<file path="src/rtl/riscv_rvalid_stall.sv">
// OBI response-phase staller: queues memory responses in order and releases each
// to the core once its per-entry delay has elapsed at the head of the queue.
module riscv_rvalid_stall #(
  parameter int DEPTH      = 4,
  parameter int DATA_WIDTH = 32
) (
  input  logic                         clk_i,
  input  logic                         rst_ni,
  input  logic                         rvalid_mem_i,
  input  logic [DATA_WIDTH-1:0]        rdata_mem_i,
  input  logic                         err_mem_i,
  output logic                         rvalid_core_o,
  output logic [DATA_WIDTH-1:0]        rdata_core_o,
  output logic                         err_core_o,
  input  logic                         en_stall_i,
  input  logic [31:0]                  stall_mode_i,
  input  logic [31:0]                  max_stall_i,
  input  logic [31:0]                  rvalid_stall_i,
  output logic [$clog2(DEPTH+1)-1:0]   count_o,
  output logic                         overflow_o
);
  localparam int PW = (DEPTH > 1) ? $clog2(DEPTH) : 1;
  localparam int CW = $clog2(DEPTH+1);
  localparam logic [31:0] STANDARD = 32'd0;
  localparam logic [31:0] RANDOM   = 32'd1;

  logic [DATA_WIDTH-1:0] data_q [DEPTH];
  logic                  err_q  [DEPTH];
  logic [31:0]           dly_q  [DEPTH];
  logic [PW-1:0]         wptr, rptr;
  logic [CW-1:0]         count;
  logic [31:0]           timer, dly_in;
  logic                  overflow, head_valid, pop, push, full;

  function automatic logic [PW-1:0] inc(input logic [PW-1:0] p);
    return (p == PW'(DEPTH-1)) ? '0 : p + PW'(1);
  endfunction

  // RANDOM draws from the simulator RNG; a synthesized build sees delay 0 there.
  always_comb begin
    dly_in = '0;
    if (en_stall_i) begin
      if (stall_mode_i == STANDARD) dly_in = rvalid_stall_i;
`ifndef SYNTHESIS
      else if (stall_mode_i == RANDOM) dly_in = $urandom_range(max_stall_i, 0);
`endif
    end
  end

  assign head_valid    = (count != '0);
  assign pop           = head_valid && (timer == '0);
  assign full          = (count == CW'(DEPTH));
  assign push          = rvalid_mem_i && (!full || pop);
  assign rvalid_core_o = pop;
  assign rdata_core_o  = pop ? data_q[rptr] : '0;
  assign err_core_o    = pop & err_q[rptr];
  assign count_o       = count;
  assign overflow_o    = overflow;

  always_ff @(posedge clk_i) begin
    if (push) begin
      data_q[wptr] <= rdata_mem_i;
      err_q[wptr]  <= err_mem_i;
      dly_q[wptr]  <= dly_in;
    end
  end

  always_ff @(posedge clk_i) begin
    if (!rst_ni) begin
      wptr     <= '0;
      rptr     <= '0;
      count    <= '0;
      timer    <= '0;
      overflow <= 1'b0;
    end else begin
      if (push) wptr <= inc(wptr);
      if (pop)  rptr <= inc(rptr);
      if (push && !pop)      count <= count + CW'(1);
      else if (pop && !push) count <= count - CW'(1);
      if (rvalid_mem_i && !push) overflow <= 1'b1;
      // Timer is reloaded whenever a new entry reaches the head.
      if (pop) begin
        if (count > CW'(1)) timer <= dly_q[inc(rptr)];
        else if (push)      timer <= dly_in;
      end else if (!head_valid) begin
        if (push) timer <= dly_in;
      end else if (timer != '0) begin
        timer <= timer - 32'd1;
      end
    end
  end

`ifndef SYNTHESIS
  always_ff @(posedge clk_i) begin
    if (rst_ni && rvalid_mem_i && !push)
      $warning("riscv_rvalid_stall: response dropped, queue full");
  end
`endif

endmodule

</file>
<file path="config.mk">
export PLATFORM = asap7
export DESIGN_NAME = riscv_rvalid_stall
export DESIGN_NICKNAME = d
export VERILOG_FILES = /design/src/rtl/riscv_rvalid_stall.sv
export SDC_FILE = /design/constraint.sdc
export NUM_CORES = 1
export LEC_CHECK = 0
export BUFFER_PORTS_ARGS = -buffer_cell BUFx2_ASAP7_75t_R
export CORE_AREA = 1 1 26 18.7
export CORNER = TC
export DETAILED_ROUTE_END_ITERATION = 6
export DIE_AREA = 0 0 27 19.7
export PLACE_DENSITY = 0.71
export SLEW_MARGIN = 20
export SYNTH_ARGS = -nofsm -noshare
export SYNTH_HDL_FRONTEND = slang
export SYNTH_SLANG_ARGS = --single-unit
</file>
<file path="constraint.sdc">
# times in ps, capacitances in fF
create_clock -name clk_i -period 405 [get_ports clk_i]
set_input_delay 0 -clock clk_i [delete_from_list [all_inputs] [get_ports clk_i]]
set_output_delay 0 -clock clk_i [all_outputs]
set_load 1 [all_outputs]
</file>
Yosys cells after proc, flatten, opt, wreduce, memory -nomap -nowiden:

Memory sizes are Yosys's and may differ from the RTL's. A register that Yosys moved wholly into a read port is not among the register bits.
Index checks and enable logic that the tools add are counted.

* add/sub/neg operators: 5
* $lt $le $gt $ge: 1
* equality and inequality tests: 4
* mux-type cells: 18
* bitwise operators: 1
* reduce and logical (&&, ||, !) cells: 14

Operators with widths (count)
* 32-bit two-way mux: 8
* 32-bit logical NOT: 2
* 32-bit nonzero test: 1
* 32-bit by 1-bit subtractor with 32-bit output, second input constant: 1
* 2-bit two-way mux: 6
* 3-bit two-way mux: 2
* 1-bit logical AND: 5
* 2-bit by 1-bit adder with 2-bit output, second input constant: 2
* 2-bit equality test, second input constant: 2
* 3-bit by 1-bit adder with 3-bit output, second input constant: 1
* 3-bit equality test, second input constant: 1
* 3-bit by 1-bit > comparator with 1-bit output, second input constant: 1
* 1-bit logical NOT: 3
* 3-bit by 1-bit != test with 1-bit output, second input constant: 1
* 3-bit nonzero test: 1
* 3-bit by 1-bit subtractor with 3-bit output, second input constant: 1
* 1-bit two-way mux: 2
* 2-bit nonzero test: 1
* 1-bit AND: 1
* 1-bit logical OR: 1

* bits in registers: 40
* RAM bits: 260
* word-level logic and storage cells: 51
* memories: 3

Memories
* data_q: depth 4, bits a word 32, rd ports 1, clocked after Yosys merged registers in 1, wr ports 1, line 27 `logic [DATA_WIDTH-1:0] data_q [DEPTH];`
* dly_q: depth 4, bits a word 32, rd ports 1, clocked after Yosys merged registers in 0, wr ports 1, line 29 `logic [31:0] dly_q [DEPTH];`
* err_q: depth 4, bits a word 1, rd ports 1, clocked after Yosys merged registers in 1, wr ports 1, line 28 `logic err_q [DEPTH];`

Depth between registers and ports, before layout:

Gate-level depths: netlist of the first run.

* depth after elaboration: 8
* mapped depth: 11

Worst setup path after synthesis of the first run:

No wires, ideal clock.

* path kind: reg2reg
* start point: register timer[12]
* end point: register timer[29]
* setup time: 17.5 ps
* arrival: 336.6 ps
* data required time: 387.5 ps
* path slack: 50.9 ps
* stages on the path, launching flop included: 10
* path buffers: 1
* clock period less this slack: 354.1 ps
* cell sequence: DFFHQNx1 > AND4x2 > AND5x1 > AND4x1 > NAND3x1 > INVx2 > AND2x2 > BUFx2 > OA211x2 > AO21x2

* longest elaborated chain between the ends: 7
* elaborated cells between the ends (all ways): 12

Ends and longest elaborated chain
* start, declared: line 32 `logic [31:0] timer, dly_in;`
* start signal, assigned: line 83 `if (count > CW'(1)) timer <= dly_q[inc(rptr)];`
* start signal, assigned: line 84 `else if (push) timer <= dly_in;`
* start signal, assigned: line 86 `if (push) timer <= dly_in;`
* branches (longest 7 deep; another with 32-bit by 1-bit subtractor with 32-bit output)

Several ways; the timed one is not identified. The select of a mux whose other input is x is not followed.
A chain may end at the register's enable or synchronous reset.

Worst setup path after layout of the first run:

* start point: register timer[18]
* end point: register timer[7]

* longest elaborated chain between the ends: 7
* elaborated cells between the ends (all ways): 10

Ends and longest elaborated chain
* 32-bit logical NOT: line 51 `assign pop = head_valid && (timer == '0);`
* 1-bit logical AND: line 51
* 1-bit logical OR: line 53 `assign push = rvalid_mem_i && (!full || pop);`
* 1-bit logical AND: line 53
* 32-bit two-way mux
* 32-bit two-way mux, on equally long branches
* 32-bit two-way mux: line 82 `if (pop) begin`

Parallel ways exist; a longest one is shown, timed or not.

==> reports/qor.txt, run 1 <==
status -> complete, but fails checks
failing checks -> setup timing
number of fill cells in the layout -> 2111
Worst Path Arrival -> 485 ps
cell area after layout -> 251 um2
Vias -> 16400
f_max -> 2460 MHz
commonest non-fill, non-tap cell in the layout -> BUFx2
most frequent cells in the layout -> BUFx2 (414), AO21x1 (332), DFFHQNx1 (301), NOR2x1 (295), OA211x2 (96)
combinational family with the most area after synthesis -> compound AO/OA/AOI/OAI gates
Mapped Nets -> 1803
CTS tree -> built
R2R depth -> 9
grt ovf -> 0
DRC viols -> 0
top layer in use -> M5
Global Route Usage Sum -> 10.4%
worst clock skew -> 10.5 ps
slew at the pin closest to its max-slew limit -> 224 ps
Placer Congestion -> 0.561
layout cell share with drive strength beyond 1 -> 35.2%
worst-path fanout max -> 52
Area Growth Syn to Fin -> 16.7%
Simple-Gate Fraction of Synth Area -> 22.2%
Critical Path RT -> 483 ps
chip width -> 27 um
Die Y -> 19.7 um
crit path kind -> flip-flop to flip-flop
fin crit share -> 101%
WHS Path Cells -> 6
Non-Filler Instances -> 2168
drt total wl -> 4.70 mm
row cnt -> 65
minimum clock period -> 407 ps
switching share of power -> 35.0%
Root Buffer Master -> BUFx8
adder-cell area share of the yosys netlist -> 0%
placed inst area -> 222 um2
DR WL/cell -> 2.17 um
M4 WL post-DR -> 460 um
Compound-Gate Fraction of Synth Area -> 28.8%
post-route ant nets -> 0
Static Leak -> 232 nW
Synth Instances -> 1670
Worst Hold Class -> input port to flip-flop
M2 Wirelength -> 1.92 mm
buffers plus inverters on the worst setup path -> 2
Main synth FF type -> DFFHQNx1
FF-to-FF Start -> timer[18]
CP top delay family -> simple AND/OR/NAND/NOR gates
xor/xnor share of the synthesized area -> 0.447%
final hold slack -> 4.99 ps
CP endpoint kind -> flip-flop
Port Buf Inserts -> 138
core area -> 438 um2
Reg power frac -> 39.5%
Max H-tree Level -> 1
PnR worst setup slack -> -2.07 ps
Cells after DPL -> 1845
Worst setup SP type -> flip-flop
Vias/cell -> 7.58
switching power -> 0.00160 W
vias in the first global route -> 15100
# IOs -> 171
final hold violations -> 0
CP Cell Sequence -> AND4x2 > BUFx3 > AND5x1 > AO32x2 > BUFx10 > NOR2x1 > AO21x1 > OA211x2 > OR2x2
Place WS -> 20.8 ps
Crit path largest cell delay -> 61 ps
Diodes inserted -> 0
FF-to-FF setup slack -> -2 ps
first-pass GRT wire length -> 7.41 mm
worst r2r dst -> timer[7]
wire length on M3 -> 2.15 mm
TritonRoute pass-1 iters -> 4
Final Setup Violations -> 4
Seq cells post-synth -> 302
CP startpoint -> timer[18]
Hold Startpoint -> rdata_mem_i[12]
Initial Util -> 49.2%
Async SR Flop Fraction -> 0%
Power Dens Cells -> 18200 nW/um2
Seq/Total Area, Yosys -> 40.9%
slew margin rel. -> 29.8%
Initial DRC Count -> 389
Ys Warns -> 1
largest net degree at the start of global routing -> 88
Hold EP -> data_q[2][12]
Post-Syn Area -> 215 um2
Clock Latency Late Sink -> 89 ps
combinational power share -> 47.1%
Final Core Density -> 57.4%
Clock Power Share -> 13.3%
Max Slew Vio Count -> 0
number of max-cap violations -> 0
dpl hpwl -> 2.72 mm
CTS sink cnt -> 302
cts bufs inserted -> 17
CP max stage cell -> DFFHQNx1
full die area -> 532 um2
internal power -> 0.00297 W
clock-pin slew on the worst setup and hold paths -> 21 ps
Max clock buf depth -> 3
nets -> 2161
Syn Area/Cell -> 0.129 um2
Max VDD drop -> 6.77 mV
post-synth cell types -> 35
## logic make-up (layout without fill, tap and decap cells)
kind of cell | count (synthesis) | in the layout
buf+inv | 228 | 596
compound gates | 603 | 603
simple gates | 531 | 531
flops | 302 | 302
xor+xnor | 6 | 6
## metrics by stage
| stage | setup TNS, ps | total power [W] |
|---|---|---|
| final | -3.12 | 0.00457 |
| after global routing | -4.82 | 0.00471 |
| after CTS | 0 | 0.00451 |
| after detailed placement | 0 | 0.00379 |
| after global placement | 0 | 0.00377 |
| after floorplan | 0 | 0.00357 |
## power groups by stage
stage                     combinational, W  clock, W  sequential [W]
after floorplan                    0.00174         0         0.00183
after global placement             0.00193         0         0.00185
after detailed placement           0.00194         0         0.00185
after CTS                          0.00209  0.000615         0.00181
after global routing               0.00224  0.000639         0.00183
final                              0.00215  0.000609         0.00181
## final cells by class
class	instances	area [um2]	area share, %
multi-input cells	1140	111	44.3
flip-flops and latches	302	88.1	35.1
repair buffers	479	38.0	15.1
clock buffers	25	5.90	2.35
inverters	88	3.89	1.55
well taps	130	3.79	1.51
clock inverters	4	0.350	0.139
## worst max path at each step
stage / cells after the start / slack [ps] / to
3_5_place_dp: 8 / 21 / timer[29]
6_report: 9 / -2 / timer[7]
4_1_cts: 8 / 2 / rdata_core_o[1]
3_3_place_gp: 8 / 25 / timer[5]
5_1_grt: 8 / -2 / rdata_core_o[18]
2_1_floorplan: 9 / 51 / timer[29]
## what timing repair did
item | CTS | global route
endpoints found under the hold margin | 297 | 3
endpoints found under the setup margin | 34 | 33
gates cloned | 0 | 2
setup buffers | 13 | 6
pin swaps | 3 | 3
gates resized for setup | 5 | 10
hold buffers | 272 | 1
## state kept, by name, indices dropped and copies added (netlist names), named ones only
| name | cells |
|---|---|
| err_q | 4 |
| data_q | 128 |
| rptr | 2 |
| dly_q | 128 |
| wptr | 2 |
| count_o | 3 |
| timer | 32 |
| overflow_o | 1 |
## synthesized netlist by cell type (all sizes together), types with 15 or more instances
cell type	n	area share, %
AND2	19	0.77
AND3	50	2.2
AO21	339	14
BUF	140	5.8
DFFHQN	302	41
INV	88	1.8
NAND2	82	3.3
NOR2	295	12
OA21	51	2.4
OA211	96	5.2
OAI21	15	0.81
OAI22	63	4.3
OR3	39	1.6
## per-layer routing
layer / vias up / global-route usage (%)
M3: 968 / 20.4
M1: 6489 / -
M2: 8810 / 26.0
M6: 0 / 0
M4: 162 / 1.95
M5: 0 / 2.05
M7: - / 0
## worst register-to-register path: stages (launching register included)
cell      delay [ps]
DFFHQNx1          61
AND4x2            41
BUFx3             22
AND5x1            48
AO32x2            47
BUFx10            40
NOR2x1            54
AO21x1            28
OA211x2           32
OR2x2             24
Power figures use the tool's default switching activity.
==> run 2: changes to the inputs <==
--- a/config.mk
+++ b/config.mk
@@ -5,12 +5,13 @@
 export SDC_FILE = /design/constraint.sdc
 export NUM_CORES = 1
 export LEC_CHECK = 0
+export ABC_AREA = 1
 export BUFFER_PORTS_ARGS = -buffer_cell BUFx2_ASAP7_75t_R
-export CORE_AREA = 1 1 26 18.7
+export CORE_AREA = 1 1 27 19.4
 export CORNER = TC
 export DETAILED_ROUTE_END_ITERATION = 6
-export DIE_AREA = 0 0 27 19.7
-export PLACE_DENSITY = 0.71
+export DIE_AREA = 0 0 28 20.4
+export PLACE_DENSITY = 0.7
 export SLEW_MARGIN = 20
 export SYNTH_ARGS = -nofsm -noshare
 export SYNTH_HDL_FRONTEND = slang
==> run 2 against run 1 <==
  * The run still ends with setup timing unresolved
  * Largest cell class unchanged
  * Sequential power down 14%
  * Die area up 7.4%
  * Count of clock-buffer cells in the layout up 3
==> reports/qor.txt, run 2 <==
Final Setup Violations -> 1 (-3)
core area -> 470 um2 (+7.3%)
Root Buffer Master -> BUFx8
Hold Startpoint -> rvalid_stall_i[18]
minimum clock period -> 410 ps (+2.47 ps)
largest registers -> data_q x128, dly_q x128, timer x32
CTS sink cnt -> 302 (unchanged)
PnR worst setup slack -> -4.54 ps (-2.47 ps)
full die area -> 571 um2 (+7.4%)
slew margin rel. -> 18.2% (-12 points)
Mapped Nets -> 1931 (+7.1%)
Seq cells post-synth -> 302 (unchanged)
CP startpoint -> timer[16]
Power Dens Cells -> 11100 nW/um2 (-39%)
Vias/cell -> 7.20 (-5.0%)
Max Slew Vio Count -> 0 (unchanged)
nets -> 2287 (+5.8%)
first-pass GRT wire length -> 7.77 mm (+4.8%)
worst clock skew -> 9.93 ps (-0.591 ps)
DRC viols -> 0 (unchanged)
TritonRoute pass-1 iters -> 4 (unchanged)
Cells after DPL -> 2024 (+9.7%)
slew at the pin closest to its max-slew limit -> 262 ps (+37.4 ps)
Synth Instances -> 1798 (+7.7%)
most frequent cells in the layout -> OAI21x1 (394), BUFx2 (384), NAND2x1 (305), DFFHQNx1 (301), INVx1 (145)
Initial DRC Count -> 285 (-27%)
Syn Area/Cell -> 0.130 um2 (+0.63%)
DR WL/cell -> 2.08 um (-3.9%)
drt total wl -> 4.86 mm (+3.5%)
largest area contributor in the netlist -> DFFHQNx1
post-route ant nets -> 0 (unchanged)
f_max -> 2440 MHz (-0.60%)
post-synth cell types -> 26 (-26%)
clock-pin slew on the worst setup and hold paths -> 18 ps (-4 ps)
top-count cell post-synth -> OAI21x1
Area Growth Syn to Fin -> 17.8%
Max VDD drop -> 4.20 mV (-38%)
layout cell share with drive strength beyond 1 -> 30.5% (-4.8 points)
Worst Hold Class -> input port to flip-flop
Main synth FF type -> DFFHQNx1
CP Cell Sequence -> NAND2x1 > NOR2x1 > BUFx3 > NAND3x2 > NOR2x1 > AOI21x1 > BUFx3 > NOR2x2 > AND3x4 > BUFx24 > NAND2x2 > OAI21x1
Port Buf Inserts -> 138 (unchanged)
fin crit share -> 101% (+0.61 points)
Clock Latency Late Sink -> 89 ps (about the same)
Die Y -> 20.4 um (+3.6%)
number of max-cap violations -> 0 (unchanged)
Placer Congestion -> 0.560 (-0.30%)
number of fill cells in the layout -> 2405 (+14%)
Worst Path Arrival -> 484 ps (about the same)
Seq/Total Area, Yosys -> 37.7% (-3.1 points)
Post-synth top cells -> OAI21x1 (394), NAND2x1 (333), DFFHQNx1 (302), INVx1 (152), AOI21x1 (126)
final hold slack -> 3.36 ps (-1.63 ps)
failing checks -> setup timing
Max H-tree Level -> 1 (unchanged)
RSZ-0062 raised after global routing -> yes
CP endpoint kind -> flip-flop
largest net degree at the start of global routing -> 71 (-19%)
row cnt -> 67 (+3.1%)
final hold violations -> 0 (unchanged)
FF-to-FF Start -> timer[16]
Post-Syn Area -> 233 um2 (+8.3%)
Global Route Usage Sum -> 10.2% (-0.17 points)
buffers plus inverters on the worst setup path -> 3 (+1)
worst-path fanout max -> 64 (+23%)
Yosys top cell area share -> 37.7% (-3.1 points)
chip width -> 28 um (+3.7%)
status -> complete, but fails checks
# IOs -> 171 (unchanged)
Non-Filler Instances -> 2334 (+7.7%)
Static Leak -> 259 nW (+12%)
Initial Util -> 49.7% (+0.47 points)
crit path kind -> flip-flop to flip-flop
top post-synthesis cells by area -> DFFHQNx1 (38%), OAI21x1 (20%), NAND2x1 (12%)
Worst setup SP type -> flip-flop
commonest non-fill, non-tap cell in the layout -> OAI21x1
Diodes inserted -> 0 (unchanged)
Async SR Flop Fraction -> 0% (unchanged)
Crit path largest cell delay -> 65 ps (+4 ps)
CTS tree -> built
vias in the first global route -> 16100 (+6.3%)
CP max stage cell -> DFFHQNx1
Critical Path RT -> 479 ps (-4 ps)
Vias -> 16800 (+2.3%)
grt ovf -> 0 (unchanged)
cts bufs inserted -> 18 (+1)
Ys Warns -> 1 (unchanged)
CP top delay family -> simple AND/OR/NAND/NOR gates
Max clock buf depth -> 3 (unchanged)
dpl hpwl -> 3.19 mm (+17%)
## run 2: layout make-up
cell class | count | area [um2] | area share (%)
multi-input combinational | 1210 | 130 | 47.2
sequential | 302 | 88.1 | 32.0
timing repair buffer | 470 | 37.8 | 13.8
clock buffer | 28 | 6.98 | 2.54
inverter | 152 | 6.75 | 2.46
tap | 168 | 4.90 | 1.78
clock inverter | 4 | 0.612 | 0.223
## run 2: worst register-to-register path: cells and delay by family, from the launching register on
kind	cells	stage delay, ps
AO/OA/AOI/OAI	2	36
AND/OR/NAND/NOR	7	214
buffers and inverters	3	80
flip-flops	1	65
## run 2: report_power, final
| part | switching [W] | internal [W] | leakage, nW |
|---|---|---|---|
| clock | 0.000321 | 0.000362 | 11.2 |
| sequential | 0.000222 | 0.00133 | 68.4 |
| combinational | 0.000430 | 0.000371 | 179 |
## run 2: through the flow
stage,utilization [%],worst slack (ps),instance area [um2],total power [W],TNS (ps)
6_report,58.5,-4.54,275,0.00304,-4.54
5_1_grt,58.5,-7.60,275,0.00313,-34.5
4_1_cts,57.5,-2.99,270,0.00301,-19.6
3_5_place_dp,51.9,10.7,244,0.00229,0
3_3_place_gp,51.9,18.3,244,0.00228,0
2_1_floorplan,-,25.9,233,0.00219,0
## run 2: final timing paths
| path | slack [ps] | depth (start not counted) | end |
|---|---|---|---|
| worst max-delay path | -5 | 12 | data_q[2][19] |
| worst max register to register | -5 | 12 | data_q[2][19] |
| worst min register to register | 51 | 1 | data_q[3][18] |
| worst min-delay path | 3 | 7 | timer[18] |
## run 2: cells by family (layout without fill, tap and decap cells)
kind of cell           Yosys count  count (layout)  share of synthesized area [%]
AO/OA/AOI/OAI                  779             779                           37.7
flip-flops                     302             302                           37.7
XOR/XNOR                        12              12                          0.825
buffers and inverters          286             654                           7.62
AND/OR/NAND/NOR                419             419                           16.1
## run 2: layer usage
| metal | global-route usage (%) | share of wire, % | wire (um) | vias up |
|---|---|---|---|---|
| M1 | - | - | - | 6700 |
| M2 | 24.2 | 40 | 1930 | 9201 |
| M3 | 21.7 | 50 | 2450 | 749 |
| M4 | 1.40 | 6.7 | 324 | 150 |
| M5 | 1.93 | 3.4 | 163 | 0 |
| M6 | 0 | 0 | 0 | 0 |
| M7 | 0 | 0 | 0 | - |
## run 2: repair_timing
action / 4_1_cts / 5_1_grt
hold endpoints to repair: 302 / 0
setup buffers: 10 / 24
gates cloned: 0 / 1
endpoints found under the setup margin: 35 / 136
gates resized for setup: 4 / 40
hold buffers: 243 / 0
pin swaps: 2 / 21
==> run 3: changes to the inputs <==
--- a/config.mk
+++ b/config.mk
@@ -12,6 +12,7 @@
 export DETAILED_ROUTE_END_ITERATION = 6
 export DIE_AREA = 0 0 28 20.4
 export PLACE_DENSITY = 0.7
+export SETUP_SLACK_MARGIN = 5.0
 export SLEW_MARGIN = 20
 export SYNTH_ARGS = -nofsm -noshare
 export SYNTH_HDL_FRONTEND = slang
==> run 3 against run 2 <==
  * The flow now finishes without violations
  * Clock skew decreased by 0.28 ps
  * Register-to-register slack improved by 11 ps
  * Global-route usage increased by 0.14 points
  * Sequential share of layout area decreased by 0.26 points
  * Worst hold slack got worse by 0.24 ps
  * Wire length increased by 2.8%
  * Count of clock-buffer cells in the layout unchanged
==> reports/qor.txt, run 3 (same netlist as run 2, synthesis figures left out) <==
fin crit share -> 98.5% (-2.7 points)
dpl hpwl -> 3.19 mm (unchanged)
number of max-cap violations -> 0 (unchanged)
final hold slack -> 3.12 ps (-0.242 ps)
row cnt -> 67 (unchanged)
Placer Congestion -> 0.560 (unchanged)
Vias/cell -> 7.25 (+0.77%)
WHS Path Cells -> 7 (unchanged)
layout cell share with drive strength beyond 1 -> 31.1% (+0.62 points)
Critical Path RT -> 479 ps (about the same)
combinational power share -> 26.7% (+0.3 points)
most frequent cells in the layout -> OAI21x1 (394), BUFx2 (385), DFFHQNx1 (301), NAND2x1 (297), INVx1 (145)
Worst Hold Class -> input port to flip-flop
f_max -> 2510 MHz (+2.7%)
Max H-tree Level -> 1 (unchanged)
Global Route Usage Sum -> 10.3% (+0.14 points)
chip width -> 28 um (unchanged)
Hold EP -> timer[13]
worst r2r dst -> dly_q[0][2]
Clock Latency Late Sink -> 88 ps (about the same)
first-pass GRT wire length -> 7.87 mm (+1.2%)
Clock Power Share -> 22.4% (about the same)
number of fill cells in the layout -> 2398 (-0.29%)
DRC viols -> 0 (unchanged)
Port Buf Inserts -> 138 (unchanged)
Crit path largest cell delay -> 60 ps (-5 ps)
R2R depth -> 12 (unchanged)
worst clock skew -> 9.65 ps (-0.277 ps)
CTS tree -> built
internal power -> 0.00207 W (+0.33%)
clock-pin slew on the worst setup and hold paths -> 18 ps (about the same)
CP startpoint -> timer[17]
buffers plus inverters on the worst setup path -> 3 (unchanged)
DR WL/cell -> 2.13 um (+2.4%)
Vias -> 17000 (+1.1%)
Initial DRC Count -> 202 (-29%)
CP endpoint kind -> flip-flop
CP max stage cell -> DFFHQNx1
final hold violations -> 0 (unchanged)
slew at the pin closest to its max-slew limit -> 233 ps (-28.8 ps)
CTS sink cnt -> 302 (unchanged)
Initial Util -> 49.7% (unchanged)
placed inst area -> 244 um2 (unchanged)
Area Growth Syn to Fin -> 18.8%
nets -> 2295 (+0.35%)
commonest non-fill, non-tap cell in the layout -> OAI21x1
grt ovf -> 0 (unchanged)
drt total wl -> 5.00 mm (+2.8%)
crit path kind -> flip-flop to flip-flop
Hold Startpoint -> rvalid_stall_i[13]
# IOs -> 171 (unchanged)
Root Buffer Master -> BUFx8
RSZ-0062 raised after global routing -> yes
CP Cell Sequence -> NAND2x1 > NOR2x1 > BUFx3 > NAND3x2 > NOR2x1 > AOI21x1 > BUFx3 > NOR2x2 > AND3x1 > BUFx6f > NAND2x1 > OAI21x1
minimum clock period -> 399 ps (-10.8 ps)
largest registers -> data_q x128, dly_q x128, timer x32
largest net degree at the start of global routing -> 71 (unchanged)
vias in the first global route -> 16200 (+0.54%)
TritonRoute pass-1 iters -> 4 (unchanged)
slew margin rel. -> 27.2% (+9.0 points)
full die area -> 571 um2 (unchanged)
Worst setup SP type -> flip-flop
Reg power frac -> 50.9% (-0.2 points)
cts bufs inserted -> 18 (unchanged)
CP top delay family -> simple AND/OR/NAND/NOR gates
Final Setup Violations -> 0 (-1)
Diodes inserted -> 0 (unchanged)
status -> complete, no violations
FF-to-FF setup slack -> 6 ps (+11 ps)
Static Leak -> 264 nW (+1.9%)
Power Dens Cells -> 11000 nW/um2 (-0.39%)
Die Y -> 20.4 um (unchanged)
switching share of power -> 32.1% (+0.061 points)
switching power -> 0.000979 W (+0.61%)
worst-path fanout max -> 44 (-31%)
FF-to-FF Start -> timer[17]
Final Core Density -> 59.0% (+0.47 points)
cell area after layout -> 277 um2 (+0.81%)
core area -> 470 um2 (unchanged)
Worst Path Arrival -> 473 ps (-11 ps)
Crit path depth -> 12 (unchanged)
Max VDD drop -> 4.21 mV (about the same)
Max clock buf depth -> 3 (unchanged)
Max Slew Vio Count -> 0 (unchanged)
post-route ant nets -> 0 (unchanged)
==> run 3: changes by cell type in the layout (fill, tap and decap cells not counted), sizes merged <==
cell  before  now
BUF      498  506
==> run 3: layer usage <==
| layer | global-route usage [%] | up-vias | wire length, um |
|---|---|---|---|
| M7 | 0 | - | 0 |
| M6 | 0 | 0 | 0 |
| M5 | 1.98 | 0 | 170 |
| M4 | 1.40 | 149 | 349 |
| M3 | 22.0 | 741 | 2520 |
| M2 | 24.4 | 9381 | 1960 |
| M1 | - | 6717 | - |
==> run 3: power by group through the flow <==
stage               combinational, W  clock, W  sequential, W
finish                      0.000813  0.000684        0.00155
global placement            0.000693         0        0.00158
floorplan                   0.000618         0        0.00157
CTS                         0.000770  0.000690        0.00156
detailed placement          0.000704         0        0.00159
global route                0.000855  0.000714        0.00157
==> run 3: how the worst max path moves through the flow <==
stage | end | slack [ps]
6_report | dly_q[0][2] | 6
5_1_grt | data_q[0][21] | -2
4_1_cts | rdata_core_o[20] | 5
3_5_place_dp | dly_q[3][5] | 11
3_3_place_gp | data_q[3][7] | 18
2_1_floorplan | dly_q[2][10] | 26
==> run 3: final cells by class <==
cell class              instances  area (um2)  share of cell area (%)
clock buffers                  28        6.98                    2.52
clock inverters                 4       0.612                   0.221
inverters                     152        6.75                    2.44
flip-flops and latches        302        88.1                    31.8
repair buffers                478        39.6                    14.3
well taps                     168        4.90                    1.77
multi-input cells            1210         130                    47.0
==> run 3: through the flow <==
step | setup TNS, ps | power (W) | setup WS (ps) | cells
floorplan | 0 | 0.00219 | 25.9 | 1798
global placement | 0 | 0.00228 | 18.3 | 2024
detailed placement | 0 | 0.00229 | 10.7 | 2024
CTS | 0 | 0.00302 | 4.85 | 2315
global route | -2.58 | 0.00314 | -2.30 | 2342
finish | 0 | 0.00305 | 6.27 | 2342
==> run 3: worst reg2reg max path, stage by stage (launching register included) <==
cell,delay (ps)
DFFHQNx1,60
NAND2x1,24
NOR2x1,20
BUFx3,24
NAND3x2,17
NOR2x1,21
AOI21x1,22
BUFx3,26
NOR2x2,13
AND3x1,30
BUFx6f,35
NAND2x1,78
OAI21x1,16
==> run 3: timing repair <==
action / CTS / global route
gates resized for setup: 29 / 28
pin swaps: 5 / 20
hold endpoints to repair: 302 / 0
setup buffers: 15 / 22
hold buffers: 244 / 0
gates cloned: 0 / 4
endpoints found under the setup margin: 55 / 114
